## src/rtl/route_lookup_arb.sv

```systemverilog
// route_lookup_arb: two-requester round-robin front end for a route TCAM.
// Serialises lookups and route-table writes so that only one is ever outstanding.
// Ports: clk/rst; req_* lookup requests (2 requesters); rsp_* lookup results;
//        cfg_* table-write requests with cfg_err on a bad index; tcam_* table side.
// Optional: define ROUTE_ARB_STATS_EN to add stats_clr, lookup_cnt, miss_cnt, wr_cnt.
module route_lookup_arb #(
    parameter int WIDTH = 32,
    parameter int SIZE  = 8
) (
    input  logic                 clk,
    input  logic                 rst,
    input  logic [1:0]           req_valid,
    output logic [1:0]           req_ready,
    input  logic [WIDTH-1:0]     req_addr0,
    input  logic [WIDTH-1:0]     req_addr1,
    output logic                 rsp_valid,
    input  logic                 rsp_ready,
    output logic                 rsp_id,
    output logic                 rsp_hit,
    output logic [3:0]           rsp_if_idx,
    output logic [WIDTH-1:0]     rsp_net,
    output logic [7:0]           rsp_prefix_size,
    input  logic                 cfg_valid,
    output logic                 cfg_ready,
    input  logic [7:0]           cfg_index,
    input  logic [2*WIDTH+3:0]   cfg_entry,
    output logic                 cfg_err,
    output logic [2*WIDTH+3:0]   tcam_addr_in,
    output logic                 tcam_wr_en,
    output logic [7:0]           tcam_wr_index,
    input  logic [WIDTH-1:0]     tcam_addr_out,
    input  logic [3:0]           tcam_if_idx,
    input  logic [7:0]           tcam_prefix_size,
    input  logic                 tcam_valid
`ifdef ROUTE_ARB_STATS_EN
    ,
    input  logic                 stats_clr,
    output logic [31:0]          lookup_cnt,
    output logic [31:0]          miss_cnt,
    output logic [15:0]          wr_cnt
`endif
);

    localparam int EW = 2 * WIDTH + 4;

    localparam logic [2:0] IDLE   = 3'd0;
    localparam logic [2:0] LOOKUP = 3'd1;
    localparam logic [2:0] WAIT   = 3'd2;
    localparam logic [2:0] RESP   = 3'd3;
    localparam logic [2:0] WRITE  = 3'd4;

    localparam logic [8:0] SIZE_L = 9'(SIZE);

    logic [2:0]       state_q, state_d;
    logic             last_q, last_d;
    logic [EW-1:0]    addr_q, addr_d;
    logic [7:0]       wr_idx_q, wr_idx_d;
    logic             id_q, id_d;
    logic             hit_q, hit_d;
    logic [3:0]       ifx_q, ifx_d;
    logic [WIDTH-1:0] net_q, net_d;
    logic [7:0]       pfx_q, pfx_d;
    logic             err_q, err_d;

    logic any_req;
    logic win;
    logic idx_ok;
    logic idle;

    assign idle    = (state_q == IDLE);
    assign any_req = |req_valid;
    // With both requesting, the one not granted last time wins.
    assign win     = (req_valid == 2'b11) ? ~last_q : req_valid[1];
    assign idx_ok  = ({1'b0, cfg_index} < SIZE_L);

    // Handshake readies are combinational, so they are masked during reset.
    assign cfg_ready = !rst && idle;
    assign req_ready = (!rst && idle && !cfg_valid && any_req)
                       ? (win ? 2'b10 : 2'b01) : 2'b00;

    assign rsp_valid       = (state_q == RESP);
    assign rsp_id          = id_q;
    assign rsp_hit         = hit_q;
    assign rsp_if_idx      = ifx_q;
    assign rsp_net         = net_q;
    assign rsp_prefix_size = pfx_q;
    assign cfg_err         = err_q;
    assign tcam_addr_in    = addr_q;
    assign tcam_wr_en      = (state_q == WRITE);
    assign tcam_wr_index   = wr_idx_q;

    always_comb begin
        state_d  = state_q;
        last_d   = last_q;
        addr_d   = addr_q;
        wr_idx_d = wr_idx_q;
        id_d     = id_q;
        hit_d    = hit_q;
        ifx_d    = ifx_q;
        net_d    = net_q;
        pfx_d    = pfx_q;
        err_d    = 1'b0;
        case (state_q)
            IDLE: begin
                if (cfg_valid) begin
                    if (idx_ok) begin
                        addr_d   = cfg_entry;
                        wr_idx_d = cfg_index;
                        state_d  = WRITE;
                    end else begin
                        err_d = 1'b1;
                    end
                end else if (any_req) begin
                    addr_d  = {{(WIDTH + 4){1'b0}},
                               (win ? req_addr1 : req_addr0)};
                    id_d    = win;
                    last_d  = win;
                    state_d = LOOKUP;
                end
            end
            LOOKUP: state_d = WAIT;
            WAIT: begin
                // Table output is valid one cycle after it sampled the address.
                hit_d   = tcam_valid;
                ifx_d   = tcam_valid ? tcam_if_idx : 4'd0;
                net_d   = tcam_valid ? tcam_addr_out : '0;
                pfx_d   = tcam_valid ? tcam_prefix_size : 8'd0;
                state_d = RESP;
            end
            RESP: begin
                if (rsp_ready) state_d = IDLE;
            end
            WRITE: state_d = IDLE;
            default: state_d = IDLE;
        endcase
    end

    always_ff @(posedge clk or posedge rst) begin
        if (rst) begin
            state_q  <= IDLE;
            last_q   <= 1'b1;
            addr_q   <= '0;
            wr_idx_q <= '0;
            id_q     <= 1'b0;
            hit_q    <= 1'b0;
            ifx_q    <= '0;
            net_q    <= '0;
            pfx_q    <= '0;
            err_q    <= 1'b0;
        end else begin
            state_q  <= state_d;
            last_q   <= last_d;
            addr_q   <= addr_d;
            wr_idx_q <= wr_idx_d;
            id_q     <= id_d;
            hit_q    <= hit_d;
            ifx_q    <= ifx_d;
            net_q    <= net_d;
            pfx_q    <= pfx_d;
            err_q    <= err_d;
        end
    end

`ifdef ROUTE_ARB_STATS_EN
    logic [31:0] lookup_cnt_q, lookup_cnt_d;
    logic [31:0] miss_cnt_q, miss_cnt_d;
    logic [15:0] wr_cnt_q, wr_cnt_d;
    logic        rsp_hs;
    logic        wr_start;

    assign rsp_hs   = rsp_valid && rsp_ready;
    assign wr_start = idle && cfg_valid && idx_ok;

    always_comb begin
        lookup_cnt_d = lookup_cnt_q;
        miss_cnt_d   = miss_cnt_q;
        wr_cnt_d     = wr_cnt_q;
        if (stats_clr) begin
            lookup_cnt_d = '0;
            miss_cnt_d   = '0;
            wr_cnt_d     = '0;
        end else begin
            if (rsp_hs && lookup_cnt_q != '1)
                lookup_cnt_d = lookup_cnt_q + 32'd1;
            if (rsp_hs && !hit_q && miss_cnt_q != '1)
                miss_cnt_d = miss_cnt_q + 32'd1;
            if (wr_start && wr_cnt_q != '1)
                wr_cnt_d = wr_cnt_q + 16'd1;
        end
    end

    always_ff @(posedge clk or posedge rst) begin
        if (rst) begin
            lookup_cnt_q <= '0;
            miss_cnt_q   <= '0;
            wr_cnt_q     <= '0;
        end else begin
            lookup_cnt_q <= lookup_cnt_d;
            miss_cnt_q   <= miss_cnt_d;
            wr_cnt_q     <= wr_cnt_d;
        end
    end

    assign lookup_cnt = lookup_cnt_q;
    assign miss_cnt   = miss_cnt_q;
    assign wr_cnt     = wr_cnt_q;
`endif

endmodule

```

## config.mk

```make
export PLATFORM = ihp-sg13g2
export DESIGN_NAME = route_lookup_arb
export DESIGN_NICKNAME = d
export VERILOG_FILES = /design/src/rtl/route_lookup_arb.sv
export SDC_FILE = /design/constraint.sdc
export NUM_CORES = 1
export LEC_CHECK = 0
export ABC_AREA = 1
export BUFFER_PORTS_ARGS = -buffer_cell sg13g2_buf_2
export CAP_MARGIN = 40
export CORE_UTILIZATION = 53
export DETAILED_ROUTE_END_ITERATION = 6
export PLACE_DENSITY_LB_ADDON = 0.1
export SYNTH_ARGS = -nofsm -noshare
export SYNTH_HDL_FRONTEND = slang
export SYNTH_SLANG_ARGS = --single-unit
```

## constraint.sdc

```tcl
create_clock -name clk -period 4.8 [get_ports clk]
set_input_delay 0.72 -clock clk [delete_from_list [all_inputs] [get_ports clk]]
set_output_delay 0.72 -clock clk [all_outputs]
set_load 0.01 [all_outputs]
```

* After elaboration in Yosys (flattened, before gate mapping)
Index checks and enable logic that the tools add are counted.
** Cells by class
- $add $sub $neg :: 0
- Multipliers :: 0
- Div/mod/pow operators :: 0
- Order comparisons :: 1
- Equal/unequal tests :: 9
- Shift-type cells :: 0
- Muxes and demuxes :: 18
- Bitwise operators :: 2
- Reduce and logical (&&, ||, !) cells :: 12
** Operator list (count)
- $mux 68 :: 3
- $mux 32 :: 2
- $mux 3 :: 4
- $pmux 3 s4 :: 1
- $reduce_and 3->1 :: 4
- $lt 8x4->1 const B :: 1
- $mux 8 :: 1
- $eq 3x2->1 const B :: 2
- $ne 3x3->1 const B :: 2
- $mux 1 :: 4
- $mux 2 :: 2
- $mux 4 :: 1
- $ne 2x1->1 const B :: 2
- $eq 3x1->1 const B :: 1
- $eq 3x3->1 const B :: 1
- $logic_and 1x1->1 :: 3
- $logic_not 3->1 :: 1
- $eq 2x2->1 const B :: 1
- $logic_not 1->1 :: 2
- $not 1->1 :: 2
- $reduce_bool 2->1 :: 1
- $reduce_or 2->1 :: 1
** Word-level totals
- Flip-flop bits (word level) :: 127
- Latch bits :: 0
- Memory bits (writable) :: 0
- Bits in read-only memories :: 0
- Input bits :: 191
- Output and inout port bits :: 128
- Logic and storage cells :: 52
- Memories :: 0

* Logic depth before layout (Yosys ltp)
Gate-level depths: netlist of run 1.
- Depth after elaboration :: 5
- Mapped depth :: 12
- Depth with buffers taken out :: 8

* Worst setup path after synthesis of run 1
Ideal clock, no wire load.
- Kind :: input to output
- Start :: input cfg_valid
- End :: output req_ready[1]
- Data arrival time :: 1.390 ns
- Data required time :: 4.080 ns
- Path slack :: 2.690 ns
- Stages on the path :: 8
- Path buffers :: 3
- Cells stage by stage :: buf_8 -> inv_4 -> nand3_1 -> inv_1 -> o21ai_1 -> buf_4 -> buf_1 -> nor3_1
** On the way
- Longest elaborated chain between the ends :: 4
** Ends and longest elaborated chain
- start, declared :: RTL line 23 : input logic cfg_valid,
- $logic_not 1->1 :: RTL line 78 : assign req_ready = (!rst && idle && !cfg_valid && any_req)
- $logic_and 1x1->1 (2 in a row) :: RTL line 78
- $mux 2 :: RTL line 79 : ? (win ? 2'b10 : 2'b01) : 2'b00;
- end, declared :: RTL line 13 : output logic [1:0] req_ready,
No other way between the ends.

* Worst setup path after layout of run 1
- Start :: input cfg_valid
- End :: output req_ready[0]
Same word-level chain as after synthesis.

==> flow_metrics.tcl, run 1 <==
set metrics [dict create \
    status "finished, violations left" \
    violations "max-fanout violations" \
    finalNetCount 1434 \
    drt_wl_total_mm 30.6 \
    grtUsageTotal 0.118 \
    hold_class "flop to flop" \
    report.final.slew_viol_count 0 \
    cpPeakStageDelay_ns 0.18 \
    drv_fanout 1 \
    maxCapViolCount 0 \
    cellLeakagePower_nw 473 \
    path_delay_family "buffers and inverters" \
    cts_buffer_depth 3 \
    syn_inst 839 \
    drt-initial-drc-count 374 \
    initial_core_util 0.541 \
    max-vdd-ir-drop_uv 3620 \
    crit_path_top_delay_cell "buf_1" \
    avgSynthCellArea_um2 14.2 \
    drtPass1Iterations 5 \
    setup_viol 0 \
    die_h_um 185 \
    syn-num-nets 1030 \
    worst_slew_pin_slew_ns 0.348 \
    ys_ff_latch 127 \
    synth_area_um2 11900 \
    fp-row-count 39 \
    fin_setup_tns_ns 0 \
    hold_viol_final 0 \
    synthDistinctLibCells 20 \
    placed_cell_area_um2 14800 \
    grt_pass1_wl_mm 46.0 \
    cts_resized 0 \
    period_share 0.501 \
    grt_start_max_net_pins 17 \
    h-tree-depth 5 \
    n_fill_cell 1051 \
    syn_to_final_growth_pct 37.2 \
    layout_min_cycle_time_ns 2.40 \
    numCtsBuffers 49 \
    crit_arrival_ns 1.68 \
    wl_per_cell_um 24.6 \
    layout-drive-gt1-share 0.313 \
    antenna_found_initial 0 \
    utilization 0.742 \
    dpl.hpwl_mm 24.7 \
    power_density_nw_per_um2 280 \
    stdcell_count 1242 \
    yosysSeqAreaShare 0.523 \
    max_freq_mhz 416 \
    postRouteAntennaNets 0 \
    place_congestion 0.632 \
    crit_required_ns 4.08 \
    cts_sinks 127 \
    stdcell_area_um2 16300 \
    path_cells "buf_2 -> inv_4 -> nand3_1 -> inv_1 -> o21ai_1 -> buf_1 -> inv_1 -> nand2_1 -> nor2_1 -> buf_2" \
    grt_pass1_vias 6730 \
    crit_path_start_kind "primary input" \
    taps 0 \
    die_x_um 185 \
    rsz0062_at_grt "no" \
    drcViolationCount 0 \
    clkTransAtPathRegs_ns 0.02 \
    coreArea_um2 22000 \
    cts_setup_buffers 0 \
    crit_type "primary input to primary output" \
    cp_max_fo 8 \
    io_buffers 318 \
    insertion_delay_ns 0.36 \
    die_area_um2 34200 \
    viasPerCell 5.26 \
    synth_warnings 1 \
    crit_path_end_kind "primary output" \
    finClkSkew_ns 0.00401 \
    num_vias 6534 \
    crit_buf_inv 6 \
    place_inst 1192 \
    p_total_mw 4.57 \
    grt.overflow.total 0 \
    diodes 0 \
    hold_buffers 0 \
    ioPinCount 319 \
    cts_root_buf "buf_8" \
    cts_tree "done" \
    max_slew_margin 0.861 \
]
## flip-flops by register name, indices dropped and copies added, names as in the netlist
register	cells
rsp_prefix_size	8
state_q	3
tcam_addr_in	68
rsp_hit	1
rsp_if_idx	4
tcam_wr_index	8
cfg_err	1
rsp_id	1
last_q	1
rsp_net	32
## cells in the final DEF, fill, tap and decap left out
cell	count
buf_8	33
nor3_1	5
buf_2	318
a21o_1	1
nor2b_1	7
buf_1	92
nand3_1	135
nor2_1	7
inv_1	121
nand2b_1	37
nand2_1	269
nor2_2	1
inv_2	1
nor4_1	1
o21ai_1	51
dfrbpq_1	127
inv_4	1
nand2_2	19
buf_16	16
## Yosys cell counts
library cell,n,area [µm²]
inv_2,1,7.26
buf_4,6,87.1
buf_16,3,136
nand2_1,269,1950
nand2_2,19,207
buf_1,31,225
nor3_1,5,45.4
nand2b_1,37,336
nor2_1,7,50.8
inv_4,1,10.9
nor2b_1,7,63.5
dfrbpq_1,127,6220
o21ai_1,51,463
buf_8,2,47.2
buf_2,15,136
nand3_1,135,1220
nor4_1,1,10.9
inv_1,120,653
nor2_2,1,10.9
a21o_1,1,12.7
## report_power, final
group | switching [mW] | internal (mW) | total [mW]
clock network | 0.387 | 0.986 | 1.37
logic | 0.570 | 0.456 | 1.03
registers | 0.140 | 2.03 | 2.17
## kinds of logic after synthesis
kind of cell | count (synthesis) | share of synthesized area
AND/OR/NAND/NOR | 481 | 0.328
buffers and inverters | 179 | 0.109
flip-flops | 127 | 0.523
AO/OA/AOI/OAI | 52 | 0.0399
## worst paths after layout
check	from	depth (start not counted)	end	slack, ns
worst max-delay path	cfg_valid	10	req_ready[0]	2.40
worst min-delay path	tcam_wr_index[3]	1	tcam_wr_index[3]	0.27
worst max register to register	state_q[0]	11	tcam_addr_in[10]	2.85
worst min register to register	tcam_wr_index[3]	1	tcam_wr_index[3]	0.27
max in group asynchronous	rst	7	tcam_addr_in[20]	2.93
min in group asynchronous	rst	2	state_q[0]	0.65
## area by class of cell
cell class	count	area, µm²	share of cell area
sequential	127	6220	0.381
timing repair buffer	410	3550	0.218
multi-input combinational	533	4380	0.268
clock inverter	1	5.44	0.000333
inverter	122	671	0.0411
clock buffer	49	1500	0.0921
## layer usage
layer   routed length (µm)  global-route usage  up-vias  part of all wire
Metal1                   -                   -     3495                 -
Metal2               16200               0.300     2909              0.53
Metal3               13400               0.185      130              0.44
Metal4                 943                   0        0             0.031
Metal5                   0                   0        -                 0
## worst reg2reg max path: stages (launching register included)
cell and delay [ns]:
dfrbpq_1 0.21, nor2_2 0.10, nand3_1 0.13, inv_1 0.05, o21ai_1 0.17, buf_1 0.18
nand2_2 0.12, buf_1 0.21, buf_1 0.25, buf_1 0.26, nand2_1 0.10, nand2_1 0.04
## stage by stage
stage / hold slack [ns] / worst slack (ns)
final: 0.273 / 2.40
after global routing: 0.285 / 2.30
after CTS: 0.273 / 2.41
after detailed placement: 0.265 / 2.33
after global placement: 0.269 / 2.44
after floorplan: 0.279 / 1.70
(Power assumes the default switching activity.)
==> run 2: changes to the inputs <==
Settings changed: CORE_UTILIZATION 53 to 45.
Clock period 4.8 ns to 1.97 ns, I/O delays scaled along.
==> flow_metrics.tcl, run 2 (same netlist as run 1, synthesis figures left out) <==
set metrics [dict create \
    status "finished, violations left" \
    violations "max-fanout violations" \
    hold_viol_final 0 \
    cellLeakagePower_nw 685 \
    maxCapViolCount 0 \
    utilization 0.638 \
    diodes 0 \
    place_congestion 0.584 \
    fin_setup_tns_ns 0 \
    seqCellArea_um2 6220 \
    crit_path_end_kind "primary output" \
    crit_type "flop to primary output" \
    syn_to_final_growth_pct 38.1 \
    io_buffers 318 \
    stdcell_count 1254 \
    switchingPower_mw 2.68 \
    wl_per_cell_um 25.6 \
    clkTransAtPathRegs_ns 0.02 \
    pwr-share-comb 0.222 \
    timing.hold.ws_ns 0.0968 \
    ioPinCount 319 \
    period_share 0.874 \
    report.final.slew_viol_count 0 \
    drt_wl_total_mm 32.1 \
    p_clk_frac 0.302 \
    n_fill_cell 1438 \
    antenna_found_initial 0 \
    die_h_um 198 \
    cts_setup_buffers 0 \
    drv_fanout 1 \
    layout_common_cells "321 x buf_2, 269 x nand2_1, 135 x nand3_1, 127 x dfrbpq_1, 120 x inv_1" \
    reg2reg_to "tcam_addr_in[65]" \
    die_area_um2 39100 \
    worst_slew_pin_slew_ns 0.327 \
    cts_root_buf "buf_8" \
    fin_ws_ns 0.247 \
    taps 0 \
    layout-drive-gt1-share 0.314 \
    hold_class "primary input to flop" \
    fp-row-count 42 \
    postRouteAntennaNets 0 \
    layout_min_cycle_time_ns 1.72 \
    grt_start_max_net_pins 17 \
    drcViolationCount 0 \
    insertion_delay_ns 0.38 \
    pwr-share-seq 0.476 \
    power_density_nw_per_um2 678 \
    hold_end "rsp_net[3]" \
    reg2reg_from "state_q[0]" \
    crit_path_start_kind "flop" \
    final_common_cell "buf_2" \
    rsz0062_at_grt "no" \
    finClkSkew_ns 0.0164 \
    hold_buffers 0 \
    grt.overflow.total 0 \
    max_freq_mhz 581 \
    die_x_um 198 \
    p_total_mw 11.1 \
    h-tree-depth 5 \
    cts_tree "done" \
    max_slew_margin 0.869 \
    stdcell_area_um2 16400 \
    largest_reg_flops 68 \
    max-vdd-ir-drop_uv 11200 \
    whs_path_depth 3 \
    numCtsBuffers 49 \
    viasPerCell 5.15 \
    crit_arrival_ns 1.43 \
    grt_pass1_wl_mm 47.2 \
    crit_required_ns 1.67 \
    cp_max_fo 6 \
    grtUsageTotal 0.107 \
    initial_core_util 0.462 \
    place_inst 1204 \
    setup_viol 0 \
    cts_resized 0 \
    grt_pass1_vias 6754 \
    drt-initial-drc-count 175 \
    multi_input_area_um2 4380 \
    min_from "tcam_addr_out[3]" \
    num_vias 6464 \
    cts_buffer_depth 3 \
    finalNetCount 1446 \
    cts_sinks 127 \
    coreArea_um2 25800 \
    switching_share 0.241 \
    reg2reg_slack_ns 0.48 \
    preCtsSetupSlack_ns 0.328 \
    p_int_mw 8.46 \
    dpl.hpwl_mm 26.0 \
    rr_worst_depth 8 \
    placed_cell_area_um2 14900 \
    drtPass1Iterations 4 \
]
==> run 2: cell types whose count changed in the layout (fill, tap and decap cells not counted) <==
| cell | delta |
|---|---|
| buf_4 | +1 |
| buf_2 | +3 |
| inv_1 | -1 |
| buf_1 | +8 |
| inv_2 | +1 |
==> run 2: how the worst max path moves through the flow <==
stage,from,end,depth (start not counted)
5_1_grt,state_q[1],req_ready[1],7
2_1_floorplan,rst,cfg_err,1
3_5_place_dp,cfg_index[5],tcam_addr_in[7],10
4_1_cts,state_q[0],req_ready[1],7
6_report,state_q[0],req_ready[1],7
3_3_place_gp,cfg_index[5],tcam_addr_in[7],10
==> run 2: layout make-up <==
cell class | count | share of cell area
repair buffers | 422 | 0.222
clock buffers | 49 | 0.0915
inverters | 122 | 0.0410
clock inverters | 1 | 0.000331
multi-input cells | 533 | 0.266
flip-flops and latches | 127 | 0.379
==> run 2: power by group through the flow <==
stage / combinational (mW) / clock [mW] / sequential [mW]
3_5_place_dp: 2.51 / 0 / 5.32
4_1_cts: 2.52 / 3.39 / 5.31
3_3_place_gp: 2.47 / 0 / 5.33
2_1_floorplan: 1.10 / 0 / 5.44
5_1_grt: 2.74 / 3.52 / 5.39
6_report: 2.48 / 3.37 / 5.30
==> run 2: critical path: stages (launching register included) <==
cell and delay, ns:
dfrbpq_1 0.21, nor2_2 0.10, nand3_1 0.14, inv_1 0.06, o21ai_1 0.13, buf_1 0.18, nor3_1 0.12, buf_2 0.13
==> run 2: per-layer routing <==
metal   share of wire  up-vias  wire [µm]  GRT usage
Metal1              -     3524          -          -
Metal2           0.54     2841      17300      0.268
Metal3           0.44       99      14100      0.171
Metal4          0.020        0        627          0
Metal5              0        -          0          0
==> run 3: changes to the inputs <==
--- a/config.mk
+++ b/config.mk
@@ -8,2 +8,3 @@
 export ABC_AREA = 1
+export ABC_CLOCK_PERIOD_IN_PS = 1970
 export BUFFER_PORTS_ARGS = -buffer_cell sg13g2_buf_2
--- a/constraint.sdc
+++ b/constraint.sdc
@@ -3,2 +3,2 @@
 set_output_delay 0.2955 -clock clk [all_outputs]
-set_load 0.01 [all_outputs]
+set_load 0.02 [all_outputs]
==> flow_metrics.tcl, run 3 (same netlist as run 1, synthesis figures left out) <==
set metrics [dict create \
    io_buffers 318 \
    crit_type "flop to primary output" \
    cts_root_buf "buf_8" \
    setup_viol 0 \
    finClkSkew_ns 0.0115 \
    wirelength_metal2_mm 17.0 \
    die_h_um 198 \
    min_from "tcam_prefix_size[3]" \
    postRouteAntennaNets 0 \
    drtPass1Iterations 4 \
    fin_setup_tns_ns 0 \
    layout_common_cells "322 x buf_2, 269 x nand2_1, 135 x nand3_1, 127 x dfrbpq_1, 120 x inv_1" \
    layout-drive-gt1-share 0.315 \
    cp_max_fo 8 \
    insertion_delay_ns 0.37 \
    coreArea_um2 25800 \
    drcViolationCount 0 \
    hold_class "primary input to flop" \
    taps 0 \
    grt.overflow.total 0 \
    report.final.slew_viol_count 0 \
    antenna_found_initial 0 \
    num_vias 6417 \
    h-tree-depth 5 \
    power_density_nw_per_um2 702 \
    drv_fanout 1 \
    fp-row-count 42 \
    preCtsSetupSlack_ns 0.342 \
    die_x_um 198 \
    drt_wl_total_mm 31.9 \
    status "finished, violations left" \
    max-vdd-ir-drop_uv 10000 \
    dpl.hpwl_mm 26.0 \
    maxCapViolCount 0 \
    cts_buffer_depth 3 \
    wl_per_cell_um 25.5 \
    startpoint "state_q[1]" \
    violations "max-fanout violations" \
    die_area_um2 39100 \
    syn_to_final_growth_pct 37.7 \
    initial_core_util 0.462 \
    reg2reg_from "state_q[1]" \
    place_congestion 0.575 \
    final_common_cell "buf_2" \
    max_freq_mhz 560 \
    cts_tree "done" \
    crit_path_start_kind "flop" \
    numCtsBuffers 49 \
    rsz0062_at_grt "no" \
    reg2reg_to "tcam_addr_in[55]" \
    crit_path_end_kind "primary output" \
    wl_metal3_mm 14.2 \
    cts_sinks 127 \
    viasPerCell 5.14 \
    top_signal_layer_used "Metal4" \
    drt-initial-drc-count 282 \
    cellLeakagePower_nw 692 \
    finalNetCount 1441 \
    grt_pass1_vias 6822 \
    ioPinCount 319 \
    diodes 0 \
    hold_viol_final 0 \
    wl_metal4_um 723 \
    layout_min_cycle_time_ns 1.78 \
    hold_end "rsp_prefix_size[3]" \
    crit_arrival_ns 1.49 \
    crit_required_ns 1.67 \
    fin_ws_ns 0.186 \
    grt_pass1_wl_mm 47.2 \
    grtUsageTotal 0.107 \
    whs_path_depth 3 \
    rr_worst_depth 8 \
    worst_slew_pin_slew_ns 0.234 \
    grt_start_max_net_pins 17 \
    cts_setup_buffers 0 \
    period_share 0.906 \
    clkTransAtPathRegs_ns 0.02 \
    max_slew_margin 0.907 \
    reg2reg_slack_ns 0.43 \
    largest_reg_flops 68 \
]
## run 3: where the power goes
group	switching (mW)	total (mW)	internal, mW
combinational	1.71	2.84	1.13
clock	0.960	3.36	2.40
sequential	0.362	5.30	4.94
## run 3: through the flow
stage	instance area [µm²]	utilization	cells	power, mW	hold WS [ns]
3_5_place_dp	14900	0.578	1199	8.19	0.268
5_1_grt	16400	0.636	1249	12.0	0.0551
2_1_floorplan	11900	-	839	6.90	0.279
6_report	16400	0.636	1249	11.5	0.0946
3_3_place_gp	14900	0.578	1199	8.16	0.269
4_1_cts	16400	0.636	1249	11.6	0.0712
## run 3: worst max-delay path by stage
stage / endpoint / slack [ns] / cells past startpoint
2_1_floorplan: cfg_err / 0.35 / 1
3_3_place_gp: tcam_addr_in[33] / 0.37 / 8
3_5_place_dp: tcam_addr_in[26] / 0.34 / 8
4_1_cts: req_ready[0] / 0.11 / 9
5_1_grt: req_ready[0] / 0.02 / 9
6_report: req_ready[0] / 0.19 / 9
## run 3: area by class of cell
| type | instances | area, µm² |
|---|---|---|
| Timing Repair Buffer | 417 | 3610 |
| Inverter | 122 | 673 |
| Clock inverter | 1 | 5.44 |
| Sequential cell | 127 | 6220 |
| Fill cell | 1402 | 9370 |
| Multi-Input combinational cell | 533 | 4380 |
| Clock buffer | 49 | 1500 |
## run 3: critical path, cell delays in order (launching register included)
cell	delay, ns
dfrbpq_1	0.21
nor2_2	0.12
nand3_1	0.14
inv_1	0.05
o21ai_1	0.11
buf_2	0.16
inv_1	0.06
nand2_1	0.07
nor2_1	0.07
buf_2	0.13
## run 3: per-layer routing
metal   track usage  vias to the layer above
Metal5            0                        -
Metal4     0.000680                        0
Metal3        0.176                       87
Metal2        0.261                     2816
Metal1            -                     3514
## run 3: timing repair
action | CTS | global route
hold endpoints to repair | 0 | 0
setup endpoints to repair | 0 | 1
resized for setup | 0 | 1
hold buffers | 0 | 0
